`src/rtl/spi_rx_slave_mc_if.sv`:
```
// Valid/ready word stream carrying a received SPI word, its select index and a
// first-of-frame flag from the receive slave to a downstream formatter.
interface spi_rx_slave_mc_if #(
  parameter int WORD_W = 8,
  parameter int CHAN_W = 1
);
  logic              valid;
  logic              ready;
  logic [WORD_W-1:0] data;
  logic [CHAN_W-1:0] chan;
  logic              first;

  modport master (output valid, data, chan, first, input ready);
  modport slave  (input valid, data, chan, first, output ready);
endinterface

```
`src/rtl/spi_rx_slave_mc.sv`:
```
// Multi-select SPI mode-0 receive slave: oversamples SCK/MOSI/selects in the
// CLOCK_50 domain, assembles tagged words and buffers them in an FWFT FIFO.
module spi_rx_slave_mc #(
  parameter int NUM_SEL     = 2,
  parameter int WORD_W      = 8,
  parameter int FIFO_DEPTH  = 16,
  parameter int MSB_FIRST   = 1,
  parameter int SYNC_STAGES = 2,
  localparam int CHAN_W     = (NUM_SEL > 1) ? $clog2(NUM_SEL) : 1,
  localparam int LVL_W      = $clog2(FIFO_DEPTH) + 1
) (
  input  logic               CLOCK_50,
  input  logic               rst_n,
  input  logic               sck,
  input  logic               mosi,
  input  logic [NUM_SEL-1:0] ssel_n,
  spi_rx_slave_mc_if.master  m,
  output logic               frame_done,
  output logic [CHAN_W-1:0]  frame_chan,
  output logic               frame_partial,
  output logic               sel_err,
  output logic               ovf,
  input  logic               ovf_clr,
  output logic [LVL_W-1:0]   fifo_level
);

  localparam int AW     = $clog2(FIFO_DEPTH);
  localparam int BCNT_W = $clog2(WORD_W);

  typedef enum logic [1:0] {ST_IDLE, ST_ACTIVE, ST_ERROR} state_e;

  typedef struct packed {
    logic [WORD_W-1:0] data;
    logic [CHAN_W-1:0] chan;
    logic              first;
  } entry_t;

  // ---------------------------------------------------------------------------
  // Input synchronisers plus an aligned/previous pair for edge detection
  // ---------------------------------------------------------------------------
  logic [SYNC_STAGES-1:0]              sck_sync_q, sck_sync_d;
  logic [SYNC_STAGES-1:0]              mosi_sync_q, mosi_sync_d;
  logic [SYNC_STAGES-1:0][NUM_SEL-1:0] ssel_sync_q, ssel_sync_d;
  logic                                sck_q, sck_d, sck_prev_q, sck_prev_d;
  logic                                mosi_q, mosi_d;
  logic [NUM_SEL-1:0]                  ssel_q, ssel_d;

  always_comb begin
    sck_sync_d  = {sck_sync_q[SYNC_STAGES-2:0], sck};
    mosi_sync_d = {mosi_sync_q[SYNC_STAGES-2:0], mosi};
    ssel_sync_d = {ssel_sync_q[SYNC_STAGES-2:0], ssel_n};
    sck_d       = sck_sync_q[SYNC_STAGES-1];
    sck_prev_d  = sck_q;
    mosi_d      = mosi_sync_q[SYNC_STAGES-1];
    ssel_d      = ssel_sync_q[SYNC_STAGES-1];
  end

  // NOTE: sequential state uses non-blocking assignments so every flop samples pre-edge values.
  always_ff @(posedge CLOCK_50 or negedge rst_n) begin
    if (!rst_n) begin
      sck_sync_q  <= '0;
      mosi_sync_q <= '0;
      ssel_sync_q <= '1;
      sck_q       <= 1'b0;
      sck_prev_q  <= 1'b0;
      mosi_q      <= 1'b0;
      ssel_q      <= '1;
    end else begin
      sck_sync_q  <= sck_sync_d;
      mosi_sync_q <= mosi_sync_d;
      ssel_sync_q <= ssel_sync_d;
      sck_q       <= sck_d;
      sck_prev_q  <= sck_prev_d;
      mosi_q      <= mosi_d;
      ssel_q      <= ssel_d;
    end
  end

  logic               sck_rise;
  logic [NUM_SEL-1:0] sel_low;
  logic               one_low, multi_low;
  logic [CHAN_W-1:0]  sel_idx;

  assign sck_rise  = sck_q & ~sck_prev_q;
  assign sel_low   = ~ssel_q;
  assign one_low   = ($countones(sel_low) == 1);
  assign multi_low = ($countones(sel_low) > 1);

  always_comb begin
    sel_idx = '0;
    for (int i = 0; i < NUM_SEL; i++) begin
      if (sel_low[i]) sel_idx = CHAN_W'(i);
    end
  end

  // ---------------------------------------------------------------------------
  // Frame FSM and word assembly
  // ---------------------------------------------------------------------------
  state_e            state_q, state_d;
  logic [CHAN_W-1:0] chan_q, chan_d;
  logic [BCNT_W-1:0] bcnt_q, bcnt_d;
  logic [WORD_W-1:0] shift_q, shift_d, shift_in;
  logic              first_q, first_d;
  logic              push_q, push_d;
  entry_t            push_entry_q, push_entry_d;
  logic              frame_done_q, frame_done_d;
  logic [CHAN_W-1:0] frame_chan_q, frame_chan_d;
  logic              frame_partial_q, frame_partial_d;
  logic              sel_err_q, sel_err_d;

  always_comb begin
    if (MSB_FIRST != 0) shift_in = {shift_q[WORD_W-2:0], mosi_q};
    else                shift_in = {mosi_q, shift_q[WORD_W-1:1]};
  end

  // NOTE: every output gets a default first so no path infers a latch.
  always_comb begin
    state_d         = state_q;
    chan_d          = chan_q;
    bcnt_d          = bcnt_q;
    shift_d         = shift_q;
    first_d         = first_q;
    push_d          = 1'b0;
    push_entry_d    = push_entry_q;
    frame_done_d    = 1'b0;
    frame_chan_d    = frame_chan_q;
    frame_partial_d = frame_partial_q;
    sel_err_d       = 1'b0;

    unique case (state_q)
      ST_IDLE: begin
        // SCK is ignored here: in mode 0 no valid bit precedes select assertion.
        if (multi_low) begin
          state_d   = ST_ERROR;
          sel_err_d = 1'b1;
        end else if (one_low) begin
          state_d = ST_ACTIVE;
          chan_d  = sel_idx;
          bcnt_d  = '0;
          shift_d = '0;
          first_d = 1'b1;
        end
      end
      ST_ACTIVE: begin
        if (multi_low) begin
          state_d   = ST_ERROR;
          sel_err_d = 1'b1;
        end else if (ssel_q[chan_q]) begin
          state_d         = ST_IDLE;
          frame_done_d    = 1'b1;
          frame_chan_d    = chan_q;
          frame_partial_d = (bcnt_q != '0);
        end else if (sck_rise) begin
          shift_d = shift_in;
          if (bcnt_q == BCNT_W'(WORD_W - 1)) begin
            bcnt_d       = '0;
            first_d      = 1'b0;
            push_d       = 1'b1;
            push_entry_d = '{data: shift_in, chan: chan_q, first: first_q};
          end else begin
            bcnt_d = bcnt_q + BCNT_W'(1);
          end
        end
      end
      ST_ERROR: begin
        if (sel_low == '0) state_d = ST_IDLE;
      end
      default: state_d = ST_IDLE;
    endcase
  end

  always_ff @(posedge CLOCK_50 or negedge rst_n) begin
    if (!rst_n) begin
      state_q         <= ST_IDLE;
      chan_q          <= '0;
      bcnt_q          <= '0;
      shift_q         <= '0;
      first_q         <= 1'b0;
      push_q          <= 1'b0;
      push_entry_q    <= '0;
      frame_done_q    <= 1'b0;
      frame_chan_q    <= '0;
      frame_partial_q <= 1'b0;
      sel_err_q       <= 1'b0;
    end else begin
      state_q         <= state_d;
      chan_q          <= chan_d;
      bcnt_q          <= bcnt_d;
      shift_q         <= shift_d;
      first_q         <= first_d;
      push_q          <= push_d;
      push_entry_q    <= push_entry_d;
      frame_done_q    <= frame_done_d;
      frame_chan_q    <= frame_chan_d;
      frame_partial_q <= frame_partial_d;
      sel_err_q       <= sel_err_d;
    end
  end

  assign frame_done    = frame_done_q;
  assign frame_chan    = frame_chan_q;
  assign frame_partial = frame_partial_q;
  assign sel_err       = sel_err_q;

  // ---------------------------------------------------------------------------
  // First-word-fall-through FIFO
  // ---------------------------------------------------------------------------
  entry_t           mem [FIFO_DEPTH];
  logic [AW-1:0]    wr_ptr_q, wr_ptr_d, rd_ptr_q, rd_ptr_d;
  logic [LVL_W-1:0] count_q, count_d;
  logic             ovf_q, ovf_d;
  logic             pop, full, wr_en;
  entry_t           head;

  assign head  = mem[rd_ptr_q];
  assign pop   = m.valid & m.ready;
  assign full  = (count_q == LVL_W'(FIFO_DEPTH));
  // A pop frees the head slot in the same cycle, so a full FIFO still accepts.
  assign wr_en = push_q & (~full | pop);

  always_comb begin
    wr_ptr_d = wr_en ? wr_ptr_q + AW'(1) : wr_ptr_q;
    rd_ptr_d = pop ? rd_ptr_q + AW'(1) : rd_ptr_q;
    unique case ({wr_en, pop})
      2'b10:   count_d = count_q + LVL_W'(1);
      2'b01:   count_d = count_q - LVL_W'(1);
      default: count_d = count_q;
    endcase
    ovf_d = (ovf_q & ~ovf_clr) | (push_q & ~wr_en);
  end

  always_ff @(posedge CLOCK_50 or negedge rst_n) begin
    if (!rst_n) begin
      wr_ptr_q <= '0;
      rd_ptr_q <= '0;
      count_q  <= '0;
      ovf_q    <= 1'b0;
    end else begin
      wr_ptr_q <= wr_ptr_d;
      rd_ptr_q <= rd_ptr_d;
      count_q  <= count_d;
      ovf_q    <= ovf_d;
    end
  end

  // NOTE: storage is deliberately not reset; occupancy and pointers alone define validity.
  always_ff @(posedge CLOCK_50) begin
    if (wr_en) mem[wr_ptr_q] <= push_entry_q;
  end

  assign m.valid    = (count_q != '0);
  assign m.data     = m.valid ? head.data  : '0;
  assign m.chan     = m.valid ? head.chan  : '0;
  assign m.first    = m.valid ? head.first : 1'b0;
  assign ovf        = ovf_q;
  assign fifo_level = count_q;

endmodule

```
`src/flat_wrapper.sv`:
```
// flat-port wrapper written by rule: the top's interface ports become plain ports
module spi_rx_slave_mc_flat 
#(
  parameter int NUM_SEL     = 2,
  parameter int WORD_W      = 8,
  parameter int FIFO_DEPTH  = 16,
  parameter int MSB_FIRST   = 1,
  parameter int SYNC_STAGES = 2,
  localparam int CHAN_W     = (NUM_SEL > 1) ? $clog2(NUM_SEL) : 1,
  localparam int LVL_W      = $clog2(FIFO_DEPTH) + 1
)
  (CLOCK_50, rst_n, sck, mosi, ssel_n, frame_done, frame_chan, frame_partial, sel_err, ovf, ovf_clr, fifo_level, m_valid, m_data, m_chan, m_first, m_ready);
  spi_rx_slave_mc_if #(.WORD_W(WORD_W), .CHAN_W((1))) m_i ();
  input  logic CLOCK_50;
  input  logic rst_n;
  input  logic sck;
  input  logic mosi;
  input  logic [NUM_SEL-1:0] ssel_n;
  output logic frame_done;
  output logic [CHAN_W-1:0] frame_chan;
  output logic frame_partial;
  output logic sel_err;
  output logic ovf;
  input  logic ovf_clr;
  output logic [LVL_W-1:0] fifo_level;
  output wire logic [$bits(m_i.valid)-1:0] m_valid;
  output wire logic [$bits(m_i.data)-1:0] m_data;
  output wire logic [$bits(m_i.chan)-1:0] m_chan;
  output wire logic [$bits(m_i.first)-1:0] m_first;
  input wire logic [$bits(m_i.ready)-1:0] m_ready;
  assign m_valid = m_i.valid;
  assign m_data = m_i.data;
  assign m_chan = m_i.chan;
  assign m_first = m_i.first;
  assign m_i.ready = m_ready;
  spi_rx_slave_mc #(.NUM_SEL(NUM_SEL), .WORD_W(WORD_W), .FIFO_DEPTH(FIFO_DEPTH), .MSB_FIRST(MSB_FIRST), .SYNC_STAGES(SYNC_STAGES)) u_core (.CLOCK_50(CLOCK_50), .rst_n(rst_n), .sck(sck), .mosi(mosi), .ssel_n(ssel_n), .m(m_i), .frame_done(frame_done), .frame_chan(frame_chan), .frame_partial(frame_partial), .sel_err(sel_err), .ovf(ovf), .ovf_clr(ovf_clr), .fifo_level(fifo_level));
endmodule
```
`config.mk`:
```
export PLATFORM = asap7
export DESIGN_NAME = spi_rx_slave_mc_flat
export DESIGN_NICKNAME = d
export VERILOG_FILES = /design/src/rtl/spi_rx_slave_mc_if.sv /design/src/rtl/spi_rx_slave_mc.sv /design/src/flat_wrapper.sv
export SDC_FILE = /design/constraint.sdc
export NUM_CORES = 1
export LEC_CHECK = 0
export BUFFER_PORTS_ARGS = -buffer_cell BUFx2_ASAP7_75t_R
export CELL_PAD_IN_SITES_DETAIL_PLACEMENT = 2
export CELL_PAD_IN_SITES_GLOBAL_PLACEMENT = 2
export CORE_ASPECT_RATIO = 1.1
export CORE_MARGIN = 3
export CORE_UTILIZATION = 31
export CORNER = BC
export CTS_BUF_LIST = BUFx4_ASAP7_75t_R
export DETAILED_ROUTE_END_ITERATION = 10
export GPL_ROUTABILITY_DRIVEN = 0
export PLACE_DENSITY_LB_ADDON = 0.1
export REMOVE_ABC_BUFFERS = 1
export SLEW_MARGIN = 20
export SYNTH_ARGS = -nofsm -noshare
export SYNTH_HDL_FRONTEND = slang
export SYNTH_SLANG_ARGS = --single-unit
```
`constraint.sdc`:
```
# times in ps, capacitances in fF
create_clock -name CLOCK_50 -period 390 [get_ports CLOCK_50]
set_input_delay 58.5 -clock CLOCK_50 [delete_from_list [all_inputs] [get_ports CLOCK_50]]
set_output_delay 58.5 -clock CLOCK_50 [all_outputs]
set_load 3 [all_outputs]
```
# Word-level counts from Yosys, hierarchy flattened
# Memories as Yosys holds them, arrays and structs flattened.
# Cells that the tools add are included.
# op_classes
n_reduce_logical	13
n_lt_le_gt_ge	2
n_eq_ne	16
n_bitwise	14
n_addsub	6
mux	45
# ops
operator	n
7-bit 2-to-1 mux	5
32-bit by 2-bit == test with 1-bit output (second input constant)	1
32-bit by 2-bit > comparator with 1-bit output (second input constant)	1
1-bit 2-to-1 mux	23
3-bit 2-to-1 mux	6
7-bit one-hot mux with 2 select lines	1
2-bit 2-to-1 mux	5
5-bit one-hot mux with 2 select lines	1
3-bit AND reduction	3
4-bit by 1-bit adder with 4-bit output (second input constant)	2
8-bit 2-to-1 mux	1
2-bit by 1-bit != test with 1-bit output (second input constant)	4
7-bit AND reduction	1
2-bit != test (second input constant)	3
3-bit by 1-bit != test with 1-bit output (second input constant)	2
1-bit inverter	6
2-bit one-hot mux with 3 select lines	1
3-bit one-hot mux with 2 select lines	1
6-bit AND reduction	1
5-bit by 1-bit adder with 5-bit output (second input constant)	1
1-bit bitwise AND	5
5-bit == test (second input constant)	1
5-bit AND reduction	1
5-bit nonzero test	1
14 further kinds	19
# word_totals
wordCells	122
out_inout_bits	21
ram_bits	160
n_memories	1
regBits	56
input_bits	8
# mem_list
name	depth	word_bits	read_ports	rd_clocked_by_memory_dff	write_ports	line	rtl
u_core.mem	16	10	1	0	1	spi_rx_slave_mc.sv:208	entry_t mem [FIFO_DEPTH];

# Depth between registers and ports, before layout
# Gate-level depths: netlist (run 1).
# depth
depth_word	7
ltp_mapped	13
ltp_nobuf	12

# Least setup slack after synthesis (run 1)
# No wires, ideal clock.
# synth_path
path_type	flip-flop to flip-flop
from	register u_core.count_q[2], in the netlist u_core.fifo_level[2]
to	register u_core.count_q[3], in the netlist u_core.fifo_level[3]
setup_slack_ps	80.4
arrival_ps	294.9
synth_period_minus_slack_ps	309.6
path_buffers	1
required_ps	375.3
setup_time_ps	14.7
stages_incl_launch_ff	14
path_cell_list	DFFASRHQNx1 > AND4x1 > BUFx6f > AO21x1 > OR2x2 > INVx1 > FAx1 > INVx1 > FAx1 > AND3x1 > INVx1 > AO21x1 > OA211x2 > XNOR2x2
# synth_via
elab_chain_cells	6
word_cells_on_any_way	12
classes_between	add/sub (2); eq/ne (3); mux (1); bitwise (4); reduce/logical (2)
# synth_rtl
element	line	rtl
from (decl)	spi_rx_slave_mc.sv:210	logic [LVL_W-1:0] count_q, count_d;
from (signal assigned)	spi_rx_slave_mc.sv:241	count_q <= count_d;
5-bit nonzero test / 5-bit == test (equally long branches)	spi_rx_slave_mc.sv:251, spi_rx_slave_mc.sv:217	
1-bit bitwise AND / 1-bit inverter (equally long branches)	spi_rx_slave_mc.sv:216, spi_rx_slave_mc.sv:219	
1-bit OR	spi_rx_slave_mc.sv:219	assign wr_en = push_q & (~full | pop);
1-bit bitwise AND	spi_rx_slave_mc.sv:219	
2-bit by 1-bit == test with 1-bit output / 2-bit == test (equally long branches)	spi_rx_slave_mc.sv:224	unique case ({wr_en, pop})
5-bit one-hot mux with 2 select lines / 2-bit nonzero test (equally long branches)	--	
# Parallel ways exist; a longest one is shown, timed or not.
# A chain may end at the register's enable or synchronous reset.

# Worst setup path after layout (run 1)
# layout_path
from	register u_core.rd_ptr_q[0]
to	output port m_first
# layout_via
elab_chain_cells	2
# layout_rtl
element	line	rtl
from (decl)	spi_rx_slave_mc.sv:209	logic [AW-1:0] wr_ptr_q, wr_ptr_d, rd_ptr_q, rd_ptr_d;
from (signal assigned)	spi_rx_slave_mc.sv:240	rd_ptr_q <= rd_ptr_d;
memory read 16 x 10 bit	--	
1-bit 2-to-1 mux	spi_rx_slave_mc.sv:254	assign m.first = m.valid ? head.first : 1'b0;
to (decl)	flat_wrapper.sv:29	output wire logic [$bits(m_i.first)-1:0] m_first;
# No other way between the ends.

==> results.yml, run 1 <==
run_status:
  status: "finished, final reports clean"
clock_tree:
  cts.sinks: 216
  h-tree-depth: 2
  cts_tree: "done"
  clkTransAtPathRegs_ps: 14
  cts_setup_buffers: 0
  clock_path_buffers: 3
  cts_buffers: 41
  clock_latency_ps: 73
  cts-root-buf: "BUFx4"
synth:
  ys_warn_count: 1
  syn_area_per_cell_um2: 0.1426
  yosysTopAreaCell: "DFFHQNx1"
  yosys.area_share.simple: 0.2201
  ys_async_sr_fraction: 0.2593
  synth_most_common_cell: "AND2x2"
  yosys.area.top_type_share: 0.3144
  synthAdderAreaFrac: 0.002751
  ys_ff_latch: 216
  synth_compound_area_frac: 0.2556
  synth_comb_area_leader: "compound AO/OA/AOI/OAI gates"
  syn-cell-area_um2: 148.4
  yosysSeqAreaShare: 0.4575
  syn_inst: 1041
  synthTopCellsByArea: "DFFHQNx1 31%, AND2x2 15%, DFFASRHQNx1 14%"
  synth_xor_area_frac: 0.008646
  synth_common_cells: "253 x AND2x2, 177 x AOI21x1, 160 x DFFHQNx1, 100 x AO21x1, 56 x DFFASRHQNx1"
  ys.flop_type: "DFFHQNx1"
  synth.distinct_cells: 35
timing:
  setup_violations: 0
  fin_crit_sh: 0.9452
  layout_setup_ws_ps: 21.37
  clock_skew_ps: 5.704
  slew_violations: 0
  tightest_slew_ps: 144.2
  fmax_ghz: 2.713
  layout_min_cycle_time_ps: 368.6
  hold_violations: 0
  max-slew-margin-rel: 0.5493
  rsz0062_at_grt: "no"
critical_path:
  crit_chain: "BUFx4f > AND2x2 > AO21x1 > AO22x1 > NOR2x1 > AO21x1 > BUFx2"
  arrival_ps: 310
  endpoint_kind: "output pin"
  worst-setup-path-type: "reg -> out"
  cpMaxStageDelayCell: "BUFx4f"
  crit_fanout: 82
  slowest_delay_ps: 51
  start_kind: "flop"
  reg2reg_slack_ps: 82
  cp.required_ps: 332
  cpMostUsedCell: "AO21x1"
floorplanning:
  core_area_um2: 471.5
  dieArea_um2: 777.5
  dieWidth_um: 26.86
  die_y_um: 28.95
  initial_core_util: 0.3147
  rows: 84
  io_pins: 29
detailed_routing:
  viasPerCell: 7.074
  drt_iter0_drc: 98
  final_antenna_net_count: 0
  routed_wl_mm: 3.715
  vias: 9203
  drc_errors: 0
  routedWlPerCell_um: 2.855
  dr.pass1.iters: 3
finish:
  final_area_um2: 159.5
  layout-drive-gt1-share: 0.3654
  stdcell_count: 1301
  area_delta_synth_final_pct: 7.487
  fin_util: 0.3383
  nNetsFinal: 1120
  antenna_cells: 0
placement:
  portBuffers: 28
  placedCellCount: 1225
  dp_slack_ps: 76.22
  place_area_um2: 152.3
  dp_hpwl_mm: 2.411
global_routing:
  grt_pass1_vias: 9151
  grt_pass1_wl_mm: 5.567
  track_usage: 0.05786
  grt_overflow: 0
  grt_start_max_net_pins: 83
pwr:
  powerDensity_nw_per_um2: 12690
  max-vdd-ir-drop_uv: 5832
  finalPower_mw: 2.023
  leakage_nw: 107.5
worst_hold_path:
  min-delay-path-class: "in -> async"
job:
  maxCapViolations: 0
path summary, 6_finish.rpt:
path,start,endpoint,depth (start not counted)
max reg2reg,u_core.fifo_level[2],u_core.fifo_level[3],12
max in group asynchronous,rst_n,u_core.shift_q[1],2
max,u_core.rd_ptr_q[0],m_first,7
min reg2reg,u_core.ssel_sync_d[2],u_core.ssel_d[0],1
min in group CLOCK_50,sck,u_core.sck_sync_q[0],3
min,rst_n,u_core.sck_sync_q[0],1
report_power, final:
group          switching (mW)  total (mW)  leakage [nW]  internal, mW
combinational           0.335       0.482          76.8         0.147
clock                   0.321       0.682          4.72         0.361
sequential             0.0416       0.860          26.0         0.818
layout make-up:
class / instances / area (um2)
Sequential cell: 216 / 67.88
Clock buffer: 59 / 6.022
Inverter: 45 / 2.027
Timing Repair Buffer: 45 / 3.470
Clock inverter: 7 / 0.4082
Fill cell: 2580 / 312.0
Tap cell: 168 / 4.899
Multi-Input combinational cell: 705 / 72.35
Tie cell: 56 / 2.449
critical path, delay by kind of cell (launching register included):
family / cells / cell delay, ps
buffers and inverters: 2 / 69
flip-flops: 1 / 48
AO/OA/AOI/OAI: 3 / 56
AND/OR/NAND/NOR: 2 / 46
metrics by stage:
stage                     hold slack (ps)  setup TNS (ps)
after floorplan                     30.83           -1523
after global placement              30.90               0
after detailed placement            31.39               0
after CTS                           2.231               0
after global routing                1.122               0
final                               6.635               0
sequential cells by signal, summed over array words and instances, names as in the netlist, 3 cells and up:
signal and flops:
u_core.fifo_level 5, u_core.push_entry_q 10, u_core.mem 160, u_core.bcnt_q 3
u_core.shift_q 7, u_core.wr_ptr_q 4, u_core.rd_ptr_q 4
cells in the final DEF, fill, tap and decap left out, types with 5 or more instances in the layout:
| master | synthesis | layout |
|---|---|---|
| AND2x2 | 253 | 253 |
| AOI21x1 | 177 | 177 |
| DFFHQNx1 | 160 | 160 |
| AO21x1 | 100 | 100 |
| BUFx4 | 0 | 59 |
| DFFASRHQNx1 | 56 | 56 |
| TIEHIx1 | 1 | 56 |
| INVx1 | 42 | 41 |
| BUFx2 | 51 | 38 |
| AND3x1 | 23 | 23 |
| AOI22x1 | 20 | 20 |
| AO22x1 | 20 | 20 |
| NOR2x1 | 18 | 17 |
| AND4x1 | 15 | 15 |
| NAND2x2 | 13 | 13 |
| INVx2 | 3 | 11 |
| OAI22x1 | 9 | 9 |
| AND2x4 | 8 | 8 |
| OR2x2 | 6 | 6 |
| XNOR2x2 | 6 | 6 |
| NAND2x1 | 5 | 5 |
| OA211x2 | 5 | 5 |
| BUFx3 | 17 | 5 |
cells by family (layout without fill, tap and decap cells):
kind of cell    count (synthesis)  count (layout)
simple gates                  354             354
fa+ha+maj                       2               2
compound gates                341             341
other cells                     1              56
xor+xnor                        8               8
buf+inv                       119             156
flops                         216             216
metal layers:
| layer | routed length (um) | share of wire | track usage | vias to the layer above |
|---|---|---|---|---|
| M3 | 1807 | 0.49 | 0.1179 | 214 |
| M7 | 0 | 0 | 0 | - |
| M6 | 0 | 0 | 0 | 0 |
| M4 | 161 | 0.043 | 0.01620 | 76 |
| M5 | 97 | 0.026 | 0.01273 | 0 |
| M2 | 1648 | 0.44 | 0.1324 | 5334 |
| M1 | - | - | - | 3579 |
timing repair:
action | 4_1_cts | 5_1_grt
gates resized for setup | 0 | 3
setup endpoints to repair | 0 | 10
endpoints found under the hold margin | 5 | 0
hold buffers | 10 | 0
No activity file was read; power rests on OpenSTA's default activity.
==> run 2, diff against run 1 <==
==> constraint.sdc (replaced) <==
# times in ps, capacitances in fF
create_clock -name CLOCK_50 -period 390 [get_ports CLOCK_50]
set_input_delay 78 -clock CLOCK_50 [delete_from_list [all_inputs] [get_ports CLOCK_50]]
set_output_delay 78 -clock CLOCK_50 [all_outputs]
set_load 3 [all_outputs]
==> run 2 against run 1 <==
Final cell count rose by 0.15%. Power grew 2.6%. Worst setup slack got worse by 9.0 ps. First-iteration DRC count up 58%. Combinational power up 3%. Sequential share of layout area shrank 0.10 points. Cell area up 0.25%. Flip-flop and latch count unchanged. Utilization increased by 0.083 points. Via count rose by 1.0%. Critical path type unchanged. Largest power group unchanged.
==> results.yml, run 2 (synthesis gave the netlist of run 1 again) <==
critical_path:
  endpoint_kind: "output pin"
  crit_chain: "BUFx6f > AND2x2 > AO21x1 > AO22x1 > NOR2x1 > AO21x1 > BUFx2"
  worst-path-buf-inv: 2
  crit_family: "compound AO/OA/AOI/OAI gates"
  cpMostUsedCell: "AO21x1"
  startpoint: "u_core.rd_ptr_q[0]"
  start_kind: "flop"
  crit_fanout: 82
  cpMaxStageDelayCell: "DFFASRHQNx1"
  worst-setup-path-type: "reg -> out"
  r2r-start: "u_core.fifo_level[2]"
  cp.required_ps: 312
  arrival_ps: 300
  slowest_delay_ps: 48
global_routing:
  track_usage: 0.05748
  grt_pass1_vias: 9033
  grt_start_max_net_pins: 83
  grt_overflow: 0
  grt_pass1_wl_mm: 5.521
detailed_routing:
  drt_iter0_drc: 155
  wl_m3_mm: 1.787
  routedWlPerCell_um: 2.863
  final_antenna_net_count: 0
  top_layer: "M5"
  vias: 9299
  viasPerCell: 7.137
  routedLengthm2_mm: 1.657
  wl_m4_um: 174
  routed_wl_mm: 3.730
  dr.pass1.iters: 4
  drc_errors: 0
placement:
  portBuffers: 28
  dp_hpwl_mm: 2.397
  placedCellCount: 1227
finish:
  nFillCells: 2561
  nNetsFinal: 1117
  top_register: "u_core.mem"
  stdcell_count: 1303
  largest_register_ffs: 160
  area_delta_synth_final_pct: 7.752
  antenna_cells: 0
  final_common_cell: "AND2x2"
  largest_registers: "u_core.mem: 160 flops, u_core.push_entry_q: 10 flops, u_core.shift_q: 7 flops"
  layout-drive-gt1-share: 0.3665
  mostFrequentLayoutCells: "252 x AND2x2, 177 x AOI21x1, 160 x DFFHQNx1, 100 x AO21x1, 64 x BUFx4"
timing:
  slew_violations: 0
  clock_skew_ps: 4.233
  layout_min_cycle_time_ps: 377.7
  setup_violations: 0
  hold_violations: 0
  rsz0062_at_grt: "no"
  fin_crit_sh: 0.9684
  fmax_ghz: 2.648
  max-slew-margin-rel: 0.3699
  setup_tns_ps: 0
  tightest_slew_ps: 201.6
pwr:
  leakage_nw: 107.8
  powerDensity_nw_per_um2: 12980
  max-vdd-ir-drop_uv: 3470
floorplanning:
  io_pins: 29
  initial_core_util: 0.3147
  dieArea_um2: 777.5
  die_y_um: 28.95
  rows: 84
  dieWidth_um: 26.86
  core_area_um2: 471.5
clock_tree:
  cts_buffers: 42
  cts.sinks: 216
  clock_path_buffers: 3
  h-tree-depth: 2
  cts-root-buf: "BUFx4"
  clock_latency_ps: 72
  clkTransAtPathRegs_ps: 13
  cts_tree: "done"
  cts_setup_buffers: 0
worst_hold_path:
  min_from: "ovf_clr"
  min-delay-path-class: "in -> reg"
job:
  maxCapViolations: 0
run_status:
  status: "finished, final reports clean"
[run 2: per-layer routing]
layer | track usage | up-vias
M6 | 0 | 0
M7 | 0 | -
M2 | 0.1312 | 5421
M1 | - | 3578
M5 | 0.01562 | 0
M4 | 0.01541 | 86
M3 | 0.1158 | 214
[run 2: worst reg2reg max path: stages (launching register included)]
cell,delay (ps)
DFFASRHQNx1,51
AND4x1,28
AO21x1,23
OR2x2,23
INVx1,17
FAx1,27
INVx1,14
FAx1,24
AND3x1,23
INVx1,8
AO21x1,14
OA211x2,25
XNOR2x2,21
[run 2: layout make-up]
cell class              count  area (um2)  area share
clock inverters             8      0.4666    0.002918
well taps                 168       4.899     0.03064
repair buffers             41       3.237     0.02024
flip-flops and latches    216       67.88      0.4245
multi-input cells         705       72.40      0.4528
inverters                  45       2.027     0.01267
tie cells                  56       2.449     0.01532
clock buffers              64       6.532     0.04085
[run 2: path summary, 6_finish.rpt]
check	to	slack [ps]	cells after the start
min in group asynchronous	u_core.sck_sync_q[0]	41	1
max	m_data[2]	12	7
max reg2reg	u_core.fifo_level[3]	81	12
min reg2reg	u_core.ssel_q[0]	30	1
min	u_core.ovf	10	2
max in group asynchronous	u_core.ssel_d[1]	276	1
[run 2: timing repair]
action	CTS	global route
resized for setup	0	2
endpoints found under the hold margin	4	0
hold buffers	4	0
endpoints found under the setup margin	0	10
[run 2: power breakdown]
part,internal (mW),switching (mW),total [mW]
Combinational,0.158,0.340,0.498
Sequential,0.818,0.0407,0.859
Clock,0.392,0.327,0.718
Total,1.37,0.707,2.08
[run 2: through the flow]
stage / instance area [um2] / setup WS [ps] / utilization / total power [mW] / hold slack [ps]
2_1_floorplan: 144.6 / -170.9 / - / 1.217 / 30.83
3_3_place_gp: 152.5 / 59.13 / 0.3234 / 1.390 / 30.96
3_5_place_dp: 152.5 / 56.67 / 0.3234 / 1.391 / 31.30
4_1_cts: 159.8 / 10.58 / 0.3389 / 2.102 / 4.682
5_1_grt: 159.9 / 0.04863 / 0.3391 / 2.161 / 2.241
6_report: 159.9 / 12.34 / 0.3391 / 2.076 / 9.857
